Note: the PDK is modified. The flow below ran on IHP SG13G2 with a modified .lib file, in which the cells' delays, pin capacitances and power were randomly rescaled. The results are therefore not those of the original IHP SG13G2. The other PDK files (.lef, .gds, wire RC) are unchanged.

**src/rtl/sram_port_arbiter.sv**
```systemverilog
// Single-port SRAM arbiter between the GPU read path and the scan-chain loader write path.
// Optional statistics counters are built when the macro ARB_STATS_EN is defined.
module sram_port_arbiter #(
  parameter int ADDR_W      = 11,
  parameter int WDATA_W     = 8,
  parameter int RDATA_W     = 16,
  parameter int SRAM_LAT    = 1,
  parameter int WR_MAX_WAIT = 7
) (
  input  logic               clk,
  input  logic               rst_n,
  input  logic               rd_req,
  input  logic [ADDR_W-1:0]  rd_addr,
  output logic               rd_gnt,
  output logic               rd_valid,
  output logic [RDATA_W-1:0] rd_data,
  input  logic               wr_valid,
  input  logic [ADDR_W-1:0]  wr_addr,
  input  logic               wr_sel,
  input  logic [WDATA_W-1:0] wr_data,
  output logic               wr_ready,
  input  logic               load_req,
  output logic               load_ack,
  output logic               sram_cen,
  output logic               sram_wen,
  output logic [ADDR_W-1:0]  sram_addr,
  output logic [WDATA_W-1:0] sram_din,
  output logic               sram_sel,
  input  logic [RDATA_W-1:0] sram_dout,
  output logic [15:0]        stat_rd,
  output logic [15:0]        stat_wr,
  output logic [15:0]        stat_stall
);

  typedef enum logic [1:0] {
    ST_NORMAL = 2'd0,
    ST_DRAIN  = 2'd1,
    ST_LOAD   = 2'd2
  } state_e;

  localparam logic [3:0] WAIT_MAX = 4'(WR_MAX_WAIT);

  state_e              state_q, state_d;
  logic [3:0]          wait_q, wait_d;
  logic [SRAM_LAT:0]   pipe_q, pipe_d;
  logic                cen_q, cen_d;
  logic                wen_q, wen_d;
  logic [ADDR_W-1:0]   addr_q, addr_d;
  logic [WDATA_W-1:0]  din_q, din_d;
  logic                sel_q, sel_d;

  // Grant selection and mode transitions
  always_comb begin
    rd_gnt   = 1'b0;
    wr_ready = 1'b0;
    state_d  = state_q;
    case (state_q)
      ST_NORMAL: begin
        if (rd_req && wr_valid) begin
          if (wait_q == WAIT_MAX) begin
            wr_ready = 1'b1;
          end else begin
            rd_gnt = 1'b1;
          end
        end else begin
          rd_gnt   = rd_req;
          wr_ready = wr_valid;
        end
        state_d = load_req ? ST_DRAIN : ST_NORMAL;
      end
      ST_DRAIN: begin
        if (!load_req) begin
          state_d = ST_NORMAL;
        end else if (pipe_q == '0) begin
          state_d = ST_LOAD;
        end else begin
          state_d = ST_DRAIN;
        end
      end
      ST_LOAD: begin
        wr_ready = wr_valid;
        state_d  = load_req ? ST_LOAD : ST_NORMAL;
      end
      default: begin
        state_d = ST_NORMAL;
      end
    endcase
  end

  // Write starvation counter, SRAM command pins and read-valid pipeline
  always_comb begin
    if (wr_ready || !wr_valid) begin
      wait_d = 4'd0;
    end else if (wait_q != WAIT_MAX) begin
      wait_d = wait_q + 4'd1;
    end else begin
      wait_d = wait_q;
    end

    cen_d  = 1'b1;
    wen_d  = 1'b1;
    addr_d = addr_q;
    din_d  = din_q;
    sel_d  = sel_q;
    if (rd_gnt) begin
      cen_d  = 1'b0;
      addr_d = rd_addr;
    end else if (wr_ready) begin
      cen_d  = 1'b0;
      wen_d  = 1'b0;
      addr_d = wr_addr;
      din_d  = wr_data;
      sel_d  = wr_sel;
    end else begin
      cen_d  = 1'b1;
    end

    pipe_d = {pipe_q[SRAM_LAT-1:0], rd_gnt};
  end

  // Core state registers
  always_ff @(posedge clk or negedge rst_n) begin
    if (!rst_n) begin
      state_q <= ST_NORMAL;
      wait_q  <= 4'd0;
      pipe_q  <= '0;
      cen_q   <= 1'b1;
      wen_q   <= 1'b1;
      addr_q  <= '0;
      din_q   <= '0;
      sel_q   <= 1'b0;
    end else begin
      state_q <= state_d;
      wait_q  <= wait_d;
      pipe_q  <= pipe_d;
      cen_q   <= cen_d;
      wen_q   <= wen_d;
      addr_q  <= addr_d;
      din_q   <= din_d;
      sel_q   <= sel_d;
    end
  end

  assign load_ack  = (state_q == ST_LOAD);
  assign rd_valid  = pipe_q[SRAM_LAT];
  assign rd_data   = sram_dout;
  assign sram_cen  = cen_q;
  assign sram_wen  = wen_q;
  assign sram_addr = addr_q;
  assign sram_din  = din_q;
  assign sram_sel  = sel_q;

`ifdef ARB_STATS_EN
  logic [15:0] stat_rd_q, stat_rd_d;
  logic [15:0] stat_wr_q, stat_wr_d;
  logic [15:0] stat_stall_q, stat_stall_d;

  // Saturating grant and stall counters
  always_comb begin
    stat_rd_d    = stat_rd_q;
    stat_wr_d    = stat_wr_q;
    stat_stall_d = stat_stall_q;
    if (rd_gnt && stat_rd_q != 16'hFFFF) begin
      stat_rd_d = stat_rd_q + 16'd1;
    end else begin
      stat_rd_d = stat_rd_q;
    end
    if (wr_ready && stat_wr_q != 16'hFFFF) begin
      stat_wr_d = stat_wr_q + 16'd1;
    end else begin
      stat_wr_d = stat_wr_q;
    end
    if ((rd_req || wr_valid) && !rd_gnt && !wr_ready && stat_stall_q != 16'hFFFF) begin
      stat_stall_d = stat_stall_q + 16'd1;
    end else begin
      stat_stall_d = stat_stall_q;
    end
  end

  // Statistics registers
  always_ff @(posedge clk or negedge rst_n) begin
    if (!rst_n) begin
      stat_rd_q    <= 16'd0;
      stat_wr_q    <= 16'd0;
      stat_stall_q <= 16'd0;
    end else begin
      stat_rd_q    <= stat_rd_d;
      stat_wr_q    <= stat_wr_d;
      stat_stall_q <= stat_stall_d;
    end
  end

  assign stat_rd    = stat_rd_q;
  assign stat_wr    = stat_wr_q;
  assign stat_stall = stat_stall_q;
`else
  assign stat_rd    = 16'd0;
  assign stat_wr    = 16'd0;
  assign stat_stall = 16'd0;
`endif

endmodule

```
**config.mk**
```make
export PLATFORM = ihp-sg13g2
export DESIGN_NAME = sram_port_arbiter
export DESIGN_NICKNAME = d
export VERILOG_FILES = /design/src/rtl/sram_port_arbiter.sv
export SDC_FILE = /design/constraint.sdc
export NUM_CORES = 1
export LEC_CHECK = 0
export ABC_CLOCK_PERIOD_IN_PS = 2900
export CORE_MARGIN = 18
export CORE_UTILIZATION = 55
export DETAILED_ROUTE_END_ITERATION = 10
export DONT_BUFFER_PORTS = 1
export LIB_FILES = /design/modified/sg13g2_stdcell_typ_1p20V_25C.lib
export PLACE_DENSITY = 0.75
export SLEW_MARGIN = 15
export SYNTH_ARGS = -nofsm -noshare
export SYNTH_HDL_FRONTEND = slang
export SYNTH_SLANG_ARGS = --single-unit
```
**constraint.sdc**
```tcl
create_clock -name clk -period 2.9 [get_ports clk]
set_clock_uncertainty 0.05 [all_clocks]
set_input_delay 0.87 -clock clk [delete_from_list [all_inputs] [get_ports clk]]
set_output_delay 0.87 -clock clk [all_outputs]
set_load 0.05 [all_outputs]
```
**ihp-sg13g2_excerpts/config.mk**
```make
# From ihp-sg13g2/config.mk (excerpt)
# A value set with ?= is a default, which the design's own settings replace.
export DONT_USE_CELLS += \
sg13g2_lgcp_1 \
sg13g2_sighold \
sg13g2_slgcp_1 \
sg13g2_dfrbp_2
export CORE_MARGIN ?= 17.5
export PLACE_DENSITY ?= 0.65
export MIN_ROUTING_LAYER    ?= Metal2
export MAX_ROUTING_LAYER    ?= Metal5
```
**ihp-sg13g2_excerpts/tech.lef**
```lef
# From ihp-sg13g2/lef/sg13g2_tech.lef (excerpt)
LAYER Metal1
  TYPE ROUTING ;
  DIRECTION HORIZONTAL ;
  PITCH 0.42 ;
  WIDTH 0.16 ;
END Metal1
LAYER Metal2
  TYPE ROUTING ;
  DIRECTION VERTICAL ;
  PITCH 0.48 ;
  WIDTH 0.20 ;
END Metal2
LAYER Metal3
  TYPE ROUTING ;
  DIRECTION HORIZONTAL ;
  PITCH 0.42 ;
  WIDTH 0.20 ;
END Metal3
LAYER Metal4
  TYPE ROUTING ;
  DIRECTION VERTICAL ;
  PITCH 0.48 ;
  WIDTH 0.20 ;
END Metal4
LAYER Metal5
  TYPE ROUTING ;
  DIRECTION HORIZONTAL ;
  PITCH 0.42 ;
  WIDTH 0.20 ;
END Metal5
# From ihp-sg13g2/lef/sg13g2_stdcell.lef (excerpt)
SITE CoreSite
  CLASS CORE ;
  SIZE 0.48 BY 3.78 ;
END CoreSite
```
**ihp-sg13g2_excerpts/setRC.tcl**
```tcl
# From ihp-sg13g2/setRC.tcl (excerpt)
# kohm/um and pF/um, for estimates until the routed wires are extracted.
set_layer_rc -layer Metal2 -resistance 2.53519E-03 -capacitance 1.69121E-04
set_layer_rc -layer Metal3 -resistance 1.54329E-03 -capacitance 1.82832E-04
set_layer_rc -layer Metal4 -resistance 6.31424E-04 -capacitance 1.66454E-04
set_layer_rc -layer Metal5 -resistance 6.84051E-04 -capacitance 8.57431E-05
set_wire_rc -signal -resistance 2.07259E-03 -capacitance 1.73072E-04
set_wire_rc -clock -resistance 2.48603E-03 -capacitance 1.44812E-04
```
**ihp-sg13g2_excerpts/modified/cells.lib**
```liberty
/* Modified .lib (not the original IHP SG13G2 values) */
/* Excerpt of the modified library that the flow read. It holds, for a selection of cell families,
   the type with the most instances after synthesis (run 1). It also covers part of the worst setup
   path after synthesis (run 1). Delay tables are given for some arcs of that path, cut to the rows
   and columns near its slews and loads. Further tables are examples, with their first few index
   points only. Everything else is left out. */
/* /design/modified/sg13g2_stdcell_typ_1p20V_25C.lib (modified) */
library (sg13g2_stdcell_typ_1p20V_25C) {
  delay_model : table_lookup;
  capacitive_load_unit (1,pf);
  leakage_power_unit : "1pW";
  time_unit : "1ns";
  voltage_unit : "1V";
  input_threshold_pct_fall : 50;
  input_threshold_pct_rise : 50;
  nom_voltage : 1.2;
  output_threshold_pct_fall : 50;
  output_threshold_pct_rise : 50;
  slew_lower_threshold_pct_fall : 20;
  slew_lower_threshold_pct_rise : 20;
  slew_upper_threshold_pct_fall : 80;
  slew_upper_threshold_pct_rise : 80;
  power_lut_template (POWER_7x7ds1) {
    variable_1 : input_transition_time;
    variable_2 : total_output_net_capacitance;
  }
  lu_table_template (TIMING_DELAY_7x7ds1) {
    variable_1 : input_net_transition;
    variable_2 : total_output_net_capacitance;
  }
  power_lut_template (passive_POWER_7x1ds1) {
    variable_1 : input_transition_time;
  }
  cell (sg13g2_a221oi_1) {
    area : 14.5152;
    cell_leakage_power : 211.527;
    pin (Y) {
      direction : "output";
      function : "!((A1*A2)+(B1*B2)+C1)";
      timing () {
        related_pin : "A1";
        timing_sense : negative_unate;
        timing_type : combinational;
        cell_rise (TIMING_DELAY_7x7ds1) {
          index_1 ("0.0186, 0.0966");
          index_2 ("0.001, 0.0234");
          values ( \
            "0.179407, 0.516348", \
            "0.22703, 0.567504" \
          );
        }
      }
    }
    pin (A1) {
      direction : "input";
      capacitance : 0.00347086;
    }
    pin (A2) {
      direction : "input";
      capacitance : 0.00351289;
    }
    pin (B1) {
      direction : "input";
      capacitance : 0.0034217;
    }
    pin (B2) {
      direction : "input";
      capacitance : 0.00353409;
    }
    pin (C1) {
      direction : "input";
      capacitance : 0.0033414;
    }
  }
  cell (sg13g2_and3_2) {
    area : 12.7008;
    cell_leakage_power : 228.709;
    pin (X) {
      direction : "output";
      function : "(A*B*C)";
      timing () {
        related_pin : "A";
        timing_sense : positive_unate;
        timing_type : combinational;
        cell_rise (TIMING_DELAY_7x7ds1) {
          index_1 ("0.0186, 0.0966, 0.174");
          index_2 ("0.001, 0.0468, 0.078");
          values ( \
            "0.197224, 0.353125, 0.433685", \
            "0.258167, 0.415242, 0.495218", \
            "0.306502, 0.466328, 0.546542" \
          );
        }
      }
    }
    pin (A) {
      direction : "input";
      capacitance : 0.00314199;
    }
    pin (B) {
      direction : "input";
      capacitance : 0.00310447;
    }
    pin (C) {
      direction : "input";
      capacitance : 0.00310924;
    }
  }
  cell (sg13g2_buf_1) {
    area : 7.2576;
    cell_leakage_power : 115.833;
    pin (X) {
      direction : "output";
      function : "A";
      timing () {
        related_pin : "A";
        timing_sense : positive_unate;
        timing_type : combinational;
        cell_rise (TIMING_DELAY_7x7ds1) {
          index_1 ("0.174, 0.3294, 0.6408");
          index_2 ("0.0648, 0.108, 0.18");
          values ( \
            "0.3693, 0.524323, 0.78291", \
            "0.409958, 0.564799, 0.823136", \
            "0.469092, 0.623358, 0.881529" \
          );
        }
      }
      internal_power () {
        related_pin : "A";
        rise_power (POWER_7x7ds1) {
          index_1 ("0.0186, 0.0966");
          index_2 ("0.001, 0.0234, 0.039");
          values ( \
            "0.0054287, 0.0058182, 0.0058082", \
            "0.0051709, 0.00549015, 0.00556311" \
          );
        }
      }
    }
    pin (A) {
      direction : "input";
      capacitance : 0.00248973;
    }
  }
  cell (sg13g2_dfrbpq_1) {
    area : 48.9888;
    cell_leakage_power : 520.726;
    pin (Q) {
      direction : "output";
      function : "IQ";
      timing () {
        related_pin : "CLK";
        timing_sense : non_unate;
        timing_type : rising_edge;
        cell_rise (TIMING_DELAY_7x7ds1) {
          index_1 ("0.0186, 0.0966");
          index_2 ("0.001, 0.0234");
          values ( \
            "0.154749, 0.21934", \
            "0.191944, 0.257105" \
          );
        }
      }
    }
    pin (CLK) {
      direction : "input";
      capacitance : 0.00307434;
      internal_power () {
        rise_power (passive_POWER_7x1ds1) {
          index_1 ("0.0186, 0.0966, 0.174");
          values ( \
            "0.00972118, 0.00938124, 0.00940447" \
          );
        }
      }
    }
    pin (D) {
      direction : "input";
      capacitance : 0.00157578;
    }
    pin (RESET_B) {
      direction : "input";
      capacitance : 0.00564619;
    }
    ff (IQ,IQN) {
      clear : "RESET_B'";
      clocked_on : "CLK";
      next_state : "D";
    }
  }
  cell (sg13g2_inv_1) {
    area : 5.4432;
    cell_leakage_power : 89.4645;
    pin (Y) {
      direction : "output";
      function : "!(A)";
      timing () {
        related_pin : "A";
        timing_sense : negative_unate;
        timing_type : combinational;
        cell_rise (TIMING_DELAY_7x7ds1) {
          index_1 ("0.0186, 0.0966");
          index_2 ("0.001, 0.0234");
          values ( \
            "0.0341374, 0.140929", \
            "0.0661234, 0.211449" \
          );
        }
      }
    }
    pin (A) {
      direction : "input";
      capacitance : 0.00312552;
    }
  }
  cell (sg13g2_mux2_1) {
    area : 18.144;
    cell_leakage_power : 258.656;
    pin (X) {
      direction : "output";
      function : "(!S*A0)+(S*A1)";
      timing () {
        related_pin : "A0";
        timing_sense : positive_unate;
        timing_type : combinational;
        cell_rise (TIMING_DELAY_7x7ds1) {
          index_1 ("0.0186, 0.0966, 0.174");
          index_2 ("0.001, 0.0234, 0.039");
          values ( \
            "0.0925374, 0.175255, 0.227248", \
            "0.134134, 0.217242, 0.269348", \
            "0.162441, 0.246594, 0.298868" \
          );
        }
      }
      internal_power () {
        related_pin : "S";
        rise_power (POWER_7x7ds1) {
          index_1 ("0.0186, 0.0966, 0.174");
          index_2 ("0.001, 0.0234");
          values ( \
            "0.0058999, 0.00614729", \
            "0.00584053, 0.00607537", \
            "0.00582025, 0.00600907" \
          );
        }
      }
    }
    pin (A0) {
      direction : "input";
      capacitance : 0.00305861;
    }
    pin (A1) {
      direction : "input";
      capacitance : 0.00317307;
    }
    pin (S) {
      direction : "input";
      capacitance : 0.00555534;
    }
  }
  cell (sg13g2_nand2b_1) {
    area : 9.072;
    cell_leakage_power : 186.496;
    pin (Y) {
      direction : "output";
      function : "!(!A_N*B)";
      timing () {
        related_pin : "A_N";
        timing_sense : positive_unate;
        timing_type : combinational;
        cell_rise (TIMING_DELAY_7x7ds1) {
          index_1 ("0.0186, 0.0966");
          index_2 ("0.001, 0.0234, 0.039");
          values ( \
            "0.0546944, 0.123441, 0.169138", \
            "0.0897132, 0.159059, 0.204953" \
          );
        }
      }
    }
    pin (A_N) {
      direction : "input";
      capacitance : 0.003296;
    }
    pin (B) {
      direction : "input";
      capacitance : 0.00444729;
    }
  }
  cell (sg13g2_nor2_1) {
    area : 7.2576;
    cell_leakage_power : 70.485;
    pin (Y) {
      direction : "output";
      function : "!(A+B)";
    }
    pin (A) {
      direction : "input";
      capacitance : 0.00419614;
    }
    pin (B) {
      direction : "input";
      capacitance : 0.0040283;
    }
  }
  cell (sg13g2_nor3_1) {
    area : 9.072;
    pin (Y) {
      direction : "output";
      function : "!(A+B+C)";
      timing () {
        related_pin : "B";
        timing_sense : negative_unate;
        timing_type : combinational;
        cell_fall (TIMING_DELAY_7x7ds1) {
          index_1 ("0.0186, 0.0966, 0.174");
          index_2 ("0.001, 0.0234");
          values ( \
            "0.0361155, 0.10139", \
            "0.0733, 0.162908", \
            "0.0942295, 0.209491" \
          );
        }
      }
      timing () {
        related_pin : "C";
        timing_sense : negative_unate;
        timing_type : combinational;
        cell_rise (TIMING_DELAY_7x7ds1) {
          index_1 ("0.0186, 0.0966");
          index_2 ("0.001, 0.0234");
          values ( \
            "0.0725604, 0.337792", \
            "0.105505, 0.376622" \
          );
        }
      }
    }
    pin (A) {
      direction : "input";
      capacitance : 0.00415515;
    }
    pin (B) {
      direction : "input";
      capacitance : 0.00417072;
    }
    pin (C) {
      direction : "input";
      capacitance : 0.00400029;
    }
  }
  cell (sg13g2_o21ai_1) {
    area : 9.072;
    cell_leakage_power : 188.694;
    pin (Y) {
      direction : "output";
      function : "!((A1+A2)*B1)";
      timing () {
        related_pin : "A1";
        timing_sense : negative_unate;
        timing_type : combinational;
        cell_rise (TIMING_DELAY_7x7ds1) {
          index_1 ("0.0186, 0.0966, 0.174");
          index_2 ("0.001, 0.0234");
          values ( \
            "0.120315, 0.402529", \
            "0.171627, 0.460858", \
            "0.204991, 0.510777" \
          );
        }
      }
    }
    pin (A1) {
      direction : "input";
      capacitance : 0.00330412;
    }
    pin (A2) {
      direction : "input";
      capacitance : 0.00327379;
    }
    pin (B1) {
      direction : "input";
      capacitance : 0.00314544;
    }
  }
  cell (sg13g2_tielo) {
    area : 7.2576;
    cell_leakage_power : 41.6506;
    pin (L_LO) {
      direction : "output";
      function : "0";
    }
  }
  cell (sg13g2_xnor2_1) {
    area : 14.5152;
    cell_leakage_power : 192.819;
    pin (Y) {
      direction : "output";
      function : "!(A^B)";
      timing () {
        related_pin : "A";
        timing_sense : non_unate;
        timing_type : combinational;
        cell_rise (TIMING_DELAY_7x7ds1) {
          index_1 ("0.0186, 0.0966");
          index_2 ("0.001, 0.0234");
          values ( \
            "0.0962811, 0.329955", \
            "0.14503, 0.386892" \
          );
        }
      }
    }
    pin (A) {
      direction : "input";
      capacitance : 0.00787051;
    }
    pin (B) {
      direction : "input";
      capacitance : 0.00712363;
    }
  }
}
```
# results with the modified .lib
### Word-level counts from Yosys, hierarchy flattened

Index checks and enable logic that the tools add are counted.

| operators by class | value |
|---|---|
| add/subtract/negate cells | 1 |
| eq/ne operators | 4 |
| mux-type cells | 18 |
| bitwise operators | 1 |
| reductions and logical operators | 8 |

Operators with widths:

| kind | count |
|---|---|
| 2-to-1 mux 11 bit | 2 |
| 2-to-1 mux 1 bit | 9 |
| 2-to-1 mux 4 bit | 2 |
| 2-to-1 mux 2 bit | 3 |
| case mux 2 bit (3 select lines) | 1 |
| adder 4 x 1 -> 4 bit, second input constant | 1 |
| equality test 4 x 3 -> 1 bit, second input constant | 1 |
| logical NOT 2 bit | 2 |
| inequality test 4 x 3 -> 1 bit, second input constant | 1 |
| nonzero test 2 bit | 2 |
| equality test 2 x 1 -> 1 bit, second input constant | 1 |
| equality test 2 bit, second input constant | 1 |
| case mux 1 bit (2 select lines) | 1 |
| AND reduction 2 bit | 1 |
| logical AND 1 bit | 1 |
| logical NOT 1 bit | 1 |
| logical OR 1 bit | 1 |
| NOT 1 bit | 1 |

| word-level totals | value |
|---|---|
| register bits after elaboration | 30 |
| bits of input ports | 52 |
| logic and storage cells | 40 |

### Longest topological paths before layout

Gate-level depths: netlist (run 1).

| depth | value |
|---|---|
| depth after elaboration | 6 |
| depth in mapped cells | 5 |
| mapped depth without buffers | 4 |

### Worst setup path before layout (run 1)

No wires, ideal clock.

| path | value |
|---|---|
| kind | input-to-output |
| start | input port wr_valid |
| end | output port rd_gnt |
| data arrival time | 1.702 ns |
| data required time | 1.980 ns |
| slack | 0.278 ns |
| cell stages on the path | 4 |
| buffers on the path | 1 |
| cells stage by stage | inv_1 > nor3_1 > nor3_1 > buf_1 |

| on the way | value |
|---|---|
| longest elaborated chain between the ends | 3 |

RTL lines:

| item | RTL line | RTL |
|---|---|---|
| from (decl) | 17 | `input logic wr_valid,` |
| logical AND 1 bit | 59 | `if (rd_req && wr_valid) begin` |
| 2-to-1 mux 1 bit | 59 |  |
| 2-to-1 mux 1 bit | 57 | `case (state_q)` |
| to (decl) | 14 | `output logic rd_gnt,` |

No other way between the ends.

### Worst setup path in the final report (run 1)

Same ends and word-level chain as after synthesis.

### Use of the excerpt's cells after synthesis (run 1)

Cells by type:

| cell | count | total area (um2) |
|---|---|---|
| buf_1 | 65 | 471.7 |
| dfrbpq_1 | 30 | 1,469.7 |
| inv_1 | 28 | 152.4 |
| a221oi_1 | 11 | 159.7 |
| nor2_1 | 11 | 79.8 |
| mux2_1 | 9 | 163.3 |
| nor3_1 | 6 | 54.4 |
| o21ai_1 | 2 | 18.1 |
| xnor2_1 | 1 | 14.5 |
| and3_2 | 1 | 12.7 |
| nand2b_1 | 1 | 9.1 |
| tielo | 1 | 7.3 |
| other types (11) | 16 | 192.3 |
| total | 182 | 2,805.1 |

### Worst setup path after synthesis (run 1), arc by arc

No wires, ideal clock.

| start of the path | value |
|---|---|
| kind | input-to-output |
| input arrival | 0.8700 ns |

Arc by arc:

| cell | timing arc | edges | input transition (ns) | load capacitance (pF) | arc delay (ns) | arrival at the output (ns) |
|---|---|---|---|---|---|---|
| inv_1 | A to Y | fall to rise | 0.0000 | 0.0187 | 0.1035 | 0.9735 |
| nor3_1 | B to Y | rise to fall | 0.1321 | 0.0039 | 0.0960 | 1.0695 |
| nor3_1 | C to Y | fall to rise | 0.0608 | 0.0094 | 0.1904 | 1.2599 |
| buf_1 | A to X | rise to rise | 0.2124 | 0.0823 | 0.4420 | 1.7019 |

| at the end point | value |
|---|---|
| data arrival time | 1.7019 ns |
| data required time | 1.9800 ns |
| slack | 0.2781 ns |

# results with the modified .lib
==> metrics list, run 1 <==
- The flow ran to the end, and the final reports show no timing, DRC or antenna violations.
* Leading cell type in the layout, fill and taps excluded: sg13g2_tielo
- Via count of the first global-routing pass: roughly 1000
- Of the total power, registers draw 0.679.
- OpenSTA, run right after detailed placement, puts the worst setup slack at roughly 0.43 ns.
- Entering global routing, the biggest net connects 31 pins.
- Post-route insts no fill: 178
* Minimum period implied by the final worst setup slack: 2.47 ns
- In the detailed route, the total length drawn on Metal4 is 39 µm.
* Starting density of the core: 0.580
* H-Tree Depth: 3
- The worst hold path begins at pipe_q[0].
- Min Hold Slack: between 0.15 and 0.2 ns
* Initial antenna violation count: 0
- The share of total power dissipated in combinational logic is 0.133.
- From synthesis to final layout, the design area changed by 0.259%.
* Total global-route track usage: 0.0661
- 0 antenna diodes ended up in the layout.
- Once routing completed, OpenROAD measured the worst setup slack at approximately 0.43 ns.
- Arrival time at the worst endpoint: about 1.6 ns
- Setup repair bufs after CTS: 0
- In this run, synthesis produced a sequential element count of 30.
- For this block, the via count after detailed routing is between 900 and 1000.
- In this run the worst setup path begins at wr_valid.
- The clock reaches the later pin of the worst-skew pair after between 0.2 and 0.3 ns.
- Number of I/O pins: 142
* Power density relative to cell area: about 390 nW/µm²
- Detailed-router iteration count before antenna repair: 4
* Worst-Margin Slew: roughly 0.64 ns
* Critical path endpoint category: primary output
- After detailed routing, the average wire length per cell comes to about 31 µm.
- For this run, design rule violations remaining after detail routing come to 0.
- Counting tap cells, the placed design contains a total of around 170 instances.
- Mean cell area of the mapped netlist: approximately 15 µm²
- Clock-pin slew was measured on the worst setup and hold paths at 0.05 ns.
- Highest metal layer with signal wires: Metal4
- Max-cap violations in this run came to 0.
- Cell chain of the critical path: inv_1, nor3_1, nor3_1, buf_2
- After routing, the total negative slack on setup checks comes to 0 ns.
* Horiz. Die Dim: 107 µm
- The final hold violation count is 0.
- Path type of the worst min-delay path: register to register
- The startpoint identified for the worst register-to-register timing path is wait_q[0].
- Fraction of final layout cells sized beyond drive strength 1: 0.0843
- Number of warning messages in the yosys log: 1
- TritonCTS clock tree: built
- For this design, the slowest cell found on the critical path is sg13g2_buf_2.
- Slew headroom: 0.743
- Across the VDD grid, the largest voltage drop is ~1.6 mV.
- Of the total power, the share spent switching nets is 0.345.
- In this run the standard cell core region covers just under 5000 µm².
- The final layout contains routed wiring with a total length of ~5600 µm.
- Number of DRC markers after the initial detailed-route iteration: 47
- The number of clock buffers added by TritonCTS is 9.
- Max-fanout violation count: 0
* Fmax: a little over 400 MHz
- The tree built by TritonCTS fans out to 30 sinks.
- In the finished design, the share of the clock period the worst path needs comes to 0.851.
- Cell repeated most along the worst path: sg13g2_nor3_1
- CP Launch Type: input port
* Remaining global-route overflow: 0
- Setup repair after global routing left no endpoint under its margin.
- Quantity of gates resized following cts: 0
- Number of filler instances in the final layout: between 200 and 300
- Synthesis handed over a netlist of between 150 and 200 instances.
- The max-slew violation count came to 0.
* HPWL after detailed placement: around 4700 µm
- Input/output buffers: 0
- Peak per-stage delay on the critical path: 0.29 ns
* Wire length of the first global-routing pass: just under 8000 µm
- Number of well taps: 0
- Setup violations remaining at the end of the flow were counted as 0.
- The mapped netlist covers 2810 µm².
- From bottom edge to top edge, the die measures between 100 and 150 µm.
* Metal3 Routed Length: 2560 µm
- Post-route ant nets: 0
- Largest fanout on the critical path: 6
- Buffer cell driving the clock tree root: sg13g2_buf_4
- In this run, post-CTS hold repair placed 0 buffers.
- Net count of the finished layout: 230
- Summed over all nets, the switching power comes to approximately 0.38 mW.
* Count of distinct cell types in the synthesized netlist: 23
* Post-route Metal2 wirelength: between 2000 and 3000 µm
* Required time at the endpoint of the critical path: approximately 2.0 ns
- The analysis attributes to cell leakage a power of approximately 110 nW.
* Vias per Instance: just over 5
- The top cell types in the final layout, fill and taps aside, are sg13g2_tielo, sg13g2_inv_1, sg13g2_dfrbpq_1.
* Total number of placement rows: 18
- The clock passes through at most 2 buffers.
- Of the synthesized area, sequential elements account for 0.524.
- The share of total power dissipated in the clock network is 0.188.
- At the end of routability-driven placement, the weighted congestion stood at around 0.57.
- Cell internal power was estimated by the tool at about 0.7 mW.
* Post-layout utilization of the core: 0.582
- By startpoint and endpoint, the worst setup path is classified as input port to primary output.
- The die covers roughly 12000 µm².
==> per-stage QoR <==
stage	total power [mW]	area [µm²]
2_1_floorplan	0.898	3150
3_3_place_gp	0.888	2670
3_5_place_dp	0.896	2670
4_1_cts	1.10	2810
5_1_grt	1.14	2810
6_report	1.10	2810
==> critical path: cells and delay by family <==
| kind | cells | cell delay [ns] |
|---|---|---|
| buffers and inverters | 2 | 0.42 |
| and+or+nand+nor | 2 | 0.25 |
==> synth_stat cells, drive strengths merged <==
| cell | n | share of area |
|---|---|---|
| mux2 | 9 | 0.058 |
| buf | 68 | 0.19 |
| a21oi | 6 | 0.021 |
| nor2b | 1 | 0.0032 |
| o21ai | 2 | 0.0065 |
| nand3 | 1 | 0.0032 |
| xnor2 | 1 | 0.0052 |
| dfrbpq | 30 | 0.52 |
| nor2 | 11 | 0.028 |
| inv | 29 | 0.058 |
| nand2 | 1 | 0.0026 |
| tielo | 1 | 0.0026 |
| a21o | 1 | 0.0045 |
| nor3 | 7 | 0.025 |
| a221oi | 11 | 0.057 |
| and3 | 1 | 0.0045 |
| nor4 | 1 | 0.0039 |
| nand2b | 1 | 0.0032 |
==> worst paths after layout <==
path                                end  slack, ns  cells after the start
max                              rd_gnt       0.43                      4
min                           pipe_q[1]       0.19                      0
max reg2reg                    sram_sel       1.00                      6
min reg2reg                   pipe_q[1]       0.19                      0
max in group asynchronous   sram_din[3]       2.15                      0
min in group asynchronous  sram_addr[0]       0.63                      0
==> power by group through the flow <==
stage | sequential, mW | combinational [mW] | clock, mW
6_report | 0.744 | 0.146 | 0.207
5_1_grt | 0.751 | 0.158 | 0.228
4_1_cts | 0.747 | 0.143 | 0.212
3_5_place_dp | 0.753 | 0.143 | 0
3_3_place_gp | 0.751 | 0.137 | 0
2_1_floorplan | 0.733 | 0.165 | 0
==> flip-flops by register name, indices dropped and copies added (netlist names) <==
register,count
sram_addr,11
sram_din,8
wait_q,4
pipe_q,2
state_q,2
sram_cen,1
sram_sel,1
sram_wen,1
==> area by class of cell <==
cell class | instances | area (µm²) | share of cell area
Timing Repair Buffer | 6 | 52.6 | 0.0187
Multi-Input combinational cell | 54 | 637 | 0.226
Inverter | 29 | 163 | 0.0581
Sequential cell | 30 | 1470 | 0.523
Tie cell | 48 | 348 | 0.124
Clock buffer | 9 | 131 | 0.0465
Clock inverter | 2 | 10.9 | 0.00387
==> metal layers <==
layer   up-vias  GRT usage
Metal1      487          -
Metal2      422      0.165
Metal3        8      0.106
Metal4        0          0
Metal5        -          0
==> cell families (layout without fill, tap and decap cells) <==
family	Yosys count	in the layout	share of synthesized area
DFF	30	30	0.524
and+or+nand+nor	24	24	0.0744
AOI/OAI and AO/OA	20	20	0.0893
muxes	9	9	0.0582
xor gates and xnor gates	1	1	0.00517
buffers and inverters	97	46	0.246
other	1	48	0.00259
No activity file was read; power rests on OpenSTA's default activity.
==> inputs of run 2 (changes only) <==
--- a/config.mk
+++ b/config.mk
@@ -7,10 +7,10 @@
 export LEC_CHECK = 0
 export ABC_CLOCK_PERIOD_IN_PS = 2900
+export BUFFER_PORTS_ARGS = -buffer_cell sg13g2_buf_4
 export CORE_MARGIN = 18
-export CORE_UTILIZATION = 55
+export CORE_UTILIZATION = 44
 export DETAILED_ROUTE_END_ITERATION = 10
-export DONT_BUFFER_PORTS = 1
 export LIB_FILES = /design/modified/sg13g2_stdcell_typ_1p20V_25C.lib
-export PLACE_DENSITY = 0.75
+export PLACE_DENSITY = 0.89
 export SLEW_MARGIN = 15
 export SYNTH_ARGS = -nofsm -noshare
==> constraint.sdc (replaced) <==
create_clock -name clk -period 2.9 [get_ports clk]
set_clock_uncertainty 0.05 [all_clocks]
set_input_delay 0.58 -clock clk [delete_from_list [all_inputs] [get_ports clk]]
set_output_delay 0.58 -clock clk [all_outputs]
set_load 0.05 [all_outputs]
# results with the modified .lib
==> run 2 against run 1 <==
Net effect: combinational power grew to 2.7 times the previous value; first-iteration DRC count grew 74%; largest cell class unchanged; critical path type is now register to primary output; routed wire length grew 19%; die area grew 16%; via count grew 25%; register-to-register slack lost 0.06 ns; sequential share of layout area shrank 13 points; critical endpoint is now wr_ready.
==> metrics list, run 2 (same netlist as run 1, synthesis figures left out) <==
- Most frequent cells in the layout: sg13g2_buf_4, sg13g2_tielo, sg13g2_inv_1, sg13g2_dfrbpq_1 (was sg13g2_tielo, sg13g2_inv_1, sg13g2_dfrbpq_1)
* Fraction of final layout cells sized beyond drive strength 1: 0.305 (was 0.0843)
- The placer's final routability congestion estimate is 0.598 (was 0.571).
* Peak VDD IR: 2.43 mV (was 1.65 mV)
- Wire length reported by the detailed router: 6640 µm (was 5590 µm)
- Input/output buffers: 61 (was 0)
- Maximum number of pins on one net before global-route repair: 9 (was 31)
* Worst slack at placement: 0.700 ns (was 0.433 ns)
- Start point of the worst hold path: pipe_q[0] (unchanged)
* Power after layout: 1.22 mW (was 1.10 mW)
- The count of nets left with antenna violations after detail routing is 0 (unchanged).
* Worst-Margin Slew: 0.424 ns (was 0.644 ns)
* Total number of placement rows: 20 (was 18)
- Setup Total Neg Slack: 0 ns (unchanged)
- The leakage power summed over all cells was 139 nW (was 109 nW).
* Minimum period implied by the final worst setup slack: 2.37 ns (was 2.47 ns)
* Remaining global-route overflow: 0 (unchanged)
- The violation count after the first detailed-route iteration is 82 (was 47).
- Leading cell type in the layout, fill and taps excluded: sg13g2_buf_4 (was sg13g2_tielo)
- Detailed-router iteration count before antenna repair: 6 (was 4)
- Setup repair bufs after CTS: 0 (unchanged)
- The reg-to-reg critical path startpoint was wait_q[0] (unchanged).
- The first-pass GRT wire length is 10100 µm (was 7720 µm).
- The relative slew slack was 0.831 (was 0.743).
- Height of the die: 116 µm (was 107 µm)
- The post-DP HPWL is 5710 µm (was 4670 µm).
- Via count: 1149 (was 917)
- The I/O pin count was 142 (unchanged).
- The master cell of the clock root buffer is sg13g2_buf_4 (unchanged).
- Unrepaired setup endpoints after global routing: no (unchanged)
- Startpoint-to-endpoint class of the critical path: register to primary output (was input port to primary output)
- Final WS setup: 0.525 ns (was 0.433 ns)
- Core Footprint: 5990 µm² (was 4830 µm²)
* Remaining DRCs: 0 (unchanged)
* Critical path endpoint category: primary output (unchanged)
- The number of antenna violations at the first check in global routing was 0 (unchanged).
- The max-slew violation count was 0 (unchanged).
- Required time at the endpoint of the critical path: 2.27 ns (was 1.98 ns)
* Starting density of the core: 0.468 (was 0.580)
- Net count of the finished layout: 295 (was 230)
* Via count of the first global-routing pass: 1317 (was 985)
- Path type of the worst min-delay path: register to register (unchanged)
- Quantity of gates resized following cts: 0 (unchanged)
- Area of all placed cells without fillers: 3720 µm² (was 2810 µm²)
- The total placed instance area was 3580 µm² (was 2670 µm²).
- The highest attainable clock frequency was 421 MHz (was 405 MHz).
- The type of element launching the critical path was a register (was input port).
* Setup Viol. Count Final: 0 (unchanged)
- Maximum clock insertion buffer count: 2 (unchanged)
- Arrival time at the worst endpoint: 1.74 ns (was 1.55 ns)
- The post-detailed-route wirelength per cell came to 27.3 µm (was 31.4 µm).
* Max-fanout violation count: 0 (unchanged)
- Number of sinks driven by the clock tree: 30 (unchanged)
- Post-CTS Hold Fix Bufs: 0 (unchanged)
- The clock edge transition at the registers on the reported setup and hold paths was 0.05 ns (about the same).
- Skew-Pair Late Insertion Delay: 0.29 ns (about the same)
- TritonCTS clock tree: built (unchanged)
- Power density relative to cell area: 328 nW/µm² (was 390 nW/µm²)
- The highest fanout seen on the critical path came to 8 (was 6).
* Total clock buffers created by CTS: 9 (unchanged)
- Area growth syn-to-layout: 32.5% (was 0.259%)
- The via-per-instance ratio was 4.73 (was 5.15).
- The fraction of the cycle the final worst path needs came to 0.819 (was 0.851).
* H-Tree Depth: 3 (unchanged)
- Total global-route track usage: 0.0705 (was 0.0661)
* Flip-flop count of the largest register, all copies and words added: 11 (unchanged)
* Overall die area: 13400 µm² (was 11500 µm²)
* Final hold viol count: 0 (unchanged)
- Number of well taps: 0 (unchanged)
* Horiz. Die Dim: 116 µm (was 107 µm)
* Critical Path Source: wait_q[0] (was wr_valid)
- Max-cap check violation count: 0 (unchanged)
* Antenna diode count: 0 (unchanged)
- Run status: finished, final reports clean (unchanged).
[run 2: cell types whose count changed in the layout (fill, tap and decap cells not counted), sizes merged]
cell,delta
buf,+65
[run 2: critical path, stage by stage (launching register included)]
cell	delay [ns]
sg13g2_dfrbpq_1	0.24
sg13g2_and3_2	0.33
sg13g2_a21oi_2	0.17
sg13g2_nor3_2	0.38
sg13g2_buf_4	0.33
[run 2: metrics by stage]
step	cells	hold WS [ns]	utilization
after floorplan	229	0.160	-
after global placement	232	0.167	0.597
after detailed placement	232	0.181	0.597
after CTS	243	0.196	0.621
after global routing	243	0.213	0.621
final	243	0.194	0.621
[run 2: layout make-up]
cell class | instances | area, µm²
clock inverters | 2 | 10.9
flip-flops and latches | 30 | 1470
repair buffers | 71 | 958
clock buffers | 9 | 131
fillers | 303 | 2270
inverters | 29 | 163
multi-input cells | 54 | 637
tie cells | 48 | 348
[run 2: metal layers]
layer | vias to the layer above | global-route usage | wire length, µm
Metal1 | 620 | - | -
Metal2 | 517 | 0.172 | 3480
Metal5 | - | 0 | 0
Metal3 | 12 | 0.115 | 3100
Metal4 | 0 | 0.00244 | 65
[run 2: power by group]
part	internal [mW]	switching, mW
clock	0.109	0.100
combinational	0.121	0.272
sequential	0.580	0.0368
[run 2: worst paths after layout]
path                                to  cells past startpoint  slack [ns]
min reg2reg                  pipe_q[1]                      0        0.19
min in group asynchronous   state_q[1]                      1        0.46
max reg2reg                sram_din[6]                      5        0.94
max                           wr_ready                      4        0.53
max in group asynchronous   state_q[0]                      3        1.65
min                          pipe_q[1]                      0        0.19
==> inputs of run 3 (changes only) <==
- ABC_CLOCK_PERIOD_IN_PS: 2900 -> 1900
- CORE_UTILIZATION: 44 -> 37
- PLACE_DENSITY: 0.89 -> 0.8
- clock period: 2.9 -> 1.9 ns (I/O delays scaled with it)
# results with the modified .lib
==> run 3 against run 2 <==
Net effect: global-route usage decreased by 1.1 points; critical path depth unchanged; clock power increased by 53%; routed wire length decreased by 3.4%; clock-buffer cell count unchanged.
==> metrics list, run 3 (same netlist as run 1, synthesis figures left out) <==
* Run status: finished, final reports clean (unchanged)
- The routed via count is 1142 (was 1149).
- The placeable core area is 7190 µm² (was 5990 µm²).
- Initial antenna violation count: 0 (unchanged)
- HPWL after detailed placement: 5430 µm (was 5710 µm)
- Power density relative to cell area: 494 nW/µm² (was 328 nW/µm²)
- The number of standard cells in the final layout excluding fillers was 248 (was 243).
* Largest fanout on the critical path: 4 (was 8)
* Worst slack at placement: 0.164 ns (was 0.700 ns)
- The relative slew slack came to 0.869 (was 0.831).
- TritonCTS clock tree: built (unchanged)
* Vias per Instance: 4.60 (was 4.73)
* Fraction of final layout cells sized beyond drive strength 1: 0.323 (was 0.305)
* Height of the die: 123 µm (was 116 µm)
- Peak VDD IR: 4.69 mV (was 2.43 mV)
- The global route total overflow came to 0 (unchanged).
- The DRC violation count after routing was 0 (unchanged).
* Wire length reported by the detailed router: 6420 µm (was 6640 µm)
- Sw Ratio: 0.335 (was 0.336)
* Net count of the finished layout: 300 (was 295)
- Detailed-router iteration count before antenna repair: 4 (was 6)
* Area of all placed cells without fillers: 3780 µm² (was 3720 µm²)
- Post-layout utilization of the core: 0.526 (was 0.621)
- For this run, the top clock speed supported by timing is 547 MHz.
* Power after layout: 1.87 mW (was 1.22 mW)
- The net switching component of the power was 0.624 mW (was 0.409 mW).
- Required time at the endpoint of the critical path: 1.47 ns (was 2.27 ns)
- The cell total after placement came to 234 (was 232).
- Number of sinks driven by the clock tree: 30 (unchanged)
- Global placement routability congestion: 0.585 (was 0.598)
- The well-tap cell count was 0 (unchanged).
- Worst-Margin Slew: 0.328 ns (was 0.424 ns)
* Placement Cell Area: 3600 µm² (was 3580 µm²)
- The latest clock arrival within the worst-skew pair came to 0.30 ns (was 0.29 ns).
- The number of levels in the clock H-tree is 3 (unchanged).
* Antenna diode count: 0 (unchanged)
* Clock transition at the registers of the reported paths: 0.05 ns (about the same)
- Cell internal pwr: 1.24 mW (was 0.809 mW)
- Flip-flop count of the largest register, all copies and words added: 11 (unchanged)
* Setup Viol. Count Final: 0 (unchanged)
- Max-cap check violation count: 0 (unchanged)
* Number of DRC markers after the initial detailed-route iteration: 95 (was 82)
* Part of the total power dissipated in sequential elements: 0.505 (was 0.506)
- Maximum clock insertion buffer count: 2 (unchanged)
- Most frequent cells in the layout: sg13g2_buf_4, sg13g2_tielo, sg13g2_inv_1 (was sg13g2_buf_4, sg13g2_tielo, sg13g2_inv_1, sg13g2_dfrbpq_1)
* Area growth syn-to-layout: 34.7% (was 32.5%)
- The relative contribution of the clock network to total power was 0.171 (was 0.172).
- The number of inserted filler cells in the final layout was 418 (was 303).
* Maximum number of pins on one net before global-route repair: 9 (unchanged)
- Start point of the worst hold path: pipe_q[0] (unchanged)
- Share of the clock period used by the worst path after layout: 0.962
- The count of nets left with antenna violations after detail routing is 0 (unchanged).
- The max-fanout violation count came to 0 (unchanged).
- The first-pass GRT wire length came to 9530 µm (was 10100 µm).
- Horiz. Die Dim: 123 µm (was 116 µm)
* Overall die area: 15100 µm² (was 13400 µm²)
- Path type of the worst min-delay path: register to register (unchanged)
- Starting density of the core: 0.390 (was 0.468)
- The least setup slack across all paths after layout was 0.0722 ns (was 0.525 ns).
* Critical path endpoint category: primary output (unchanged)
- CP Launch Type: register (unchanged)
* Total clock buffers created by CTS: 9 (unchanged)
- The arrival time of data at the critical path endpoint was 1.40 ns (was 1.74 ns).
* Total number of placement rows: 22 (was 20)
- Worst flop-to-flop path startpoint: wait_q[1] (was wait_q[0])
- Via count of the first global-routing pass: 1267 (was 1317)
* Pins over their slew limit: 0 (unchanged)
- Buffer cell driving the clock tree root: sg13g2_buf_4 (unchanged)
- The number of port buffers is 61 (unchanged).
* Logic pwr share: 0.324 (was 0.322)
- Minimum period implied by the final worst setup slack: ~1.8 ns
- Final hold viol count: 0 (unchanged)
* Total global-route track usage: 0.0595 (was 0.0705)
* Startpoint-to-endpoint class of the critical path: register to primary output (unchanged)
- The post-detailed-route wirelength per cell came to 25.9 µm (was 27.3 µm).
- Critical Path Source: wait_q[1] (was wait_q[0])
- The leakage power summed over all cells came to 187 nW (was 139 nW).
- The most frequent standard cell in the layout excluding fill and tap cells was sg13g2_buf_4 (unchanged).
- The I/O pin count was 142 (unchanged).
-- run 3: cell types whose count changed in the layout (fill, tap and decap cells not counted), sizes merged --
cell and delta:
buf +5
-- run 3: layout make-up --
class	count	area, µm²	area share
timing repair buffer	76	1020	0.269
clock inverter	2	10.9	0.00288
tie	48	348	0.0922
clock buffer	9	131	0.0346
inverter	29	163	0.0432
multi-input combinational	54	637	0.169
sequential	30	1470	0.390
-- run 3: timing repair --
| action | 4_1_cts | 5_1_grt |
|---|---|---|
| pin swaps | 0 | 3 |
| setup endpoints to repair | 1 | 1 |
| resized for setup | 1 | 2 |
| setup buffers | 0 | 3 |
| hold buffers | 0 | 0 |
-- run 3: per-layer routing --
| metal | wire, µm | share of wire | up-vias | GRT usage |
|---|---|---|---|---|
| Metal2 | 3160 | 0.49 | 482 | 0.137 |
| Metal5 | 3 | 0.00047 | - | 0 |
| Metal3 | 3140 | 0.49 | 34 | 0.103 |
| Metal4 | 112 | 0.017 | 2 | 0.00122 |
| Metal1 | - | - | 624 | - |
-- run 3: critical path, stage by stage (launching register included) --
cell	delay, ns
sg13g2_dfrbpq_2	0.21
sg13g2_and3_2	0.30
sg13g2_a21oi_2	0.16
sg13g2_nor3_2	0.23
sg13g2_buf_8	0.19
-- run 3: per-stage QoR --
step	hold slack, ns	TNS [ns]
after global routing	0.189	-0.0462
after detailed placement	0.169	0
after global placement	0.172	0
final	0.185	0
after CTS	0.183	0
after floorplan	0.160	0
-- run 3: final timing paths --
kind | end | slack, ns | cells past startpoint
worst min-delay path | pipe_q[1] | 0.18 | 0
max in group asynchronous | sram_addr[0] | 1.11 | 2
worst min register to register | pipe_q[1] | 0.18 | 0
worst max register to register | sram_addr[1] | 0.16 | 6
min in group asynchronous | sram_din[2] | 0.27 | 1
worst max-delay path | wr_ready | 0.07 | 4
-- run 3: power by group through the flow --
stage	clock, mW	sequential, mW	combinational (mW)
global route	0.355	0.955	0.640
finish	0.319	0.943	0.604
global placement	0	0.950	0.595
detailed placement	0	0.952	0.599
floorplan	0	1.12	0.252
CTS	0.327	0.944	0.602
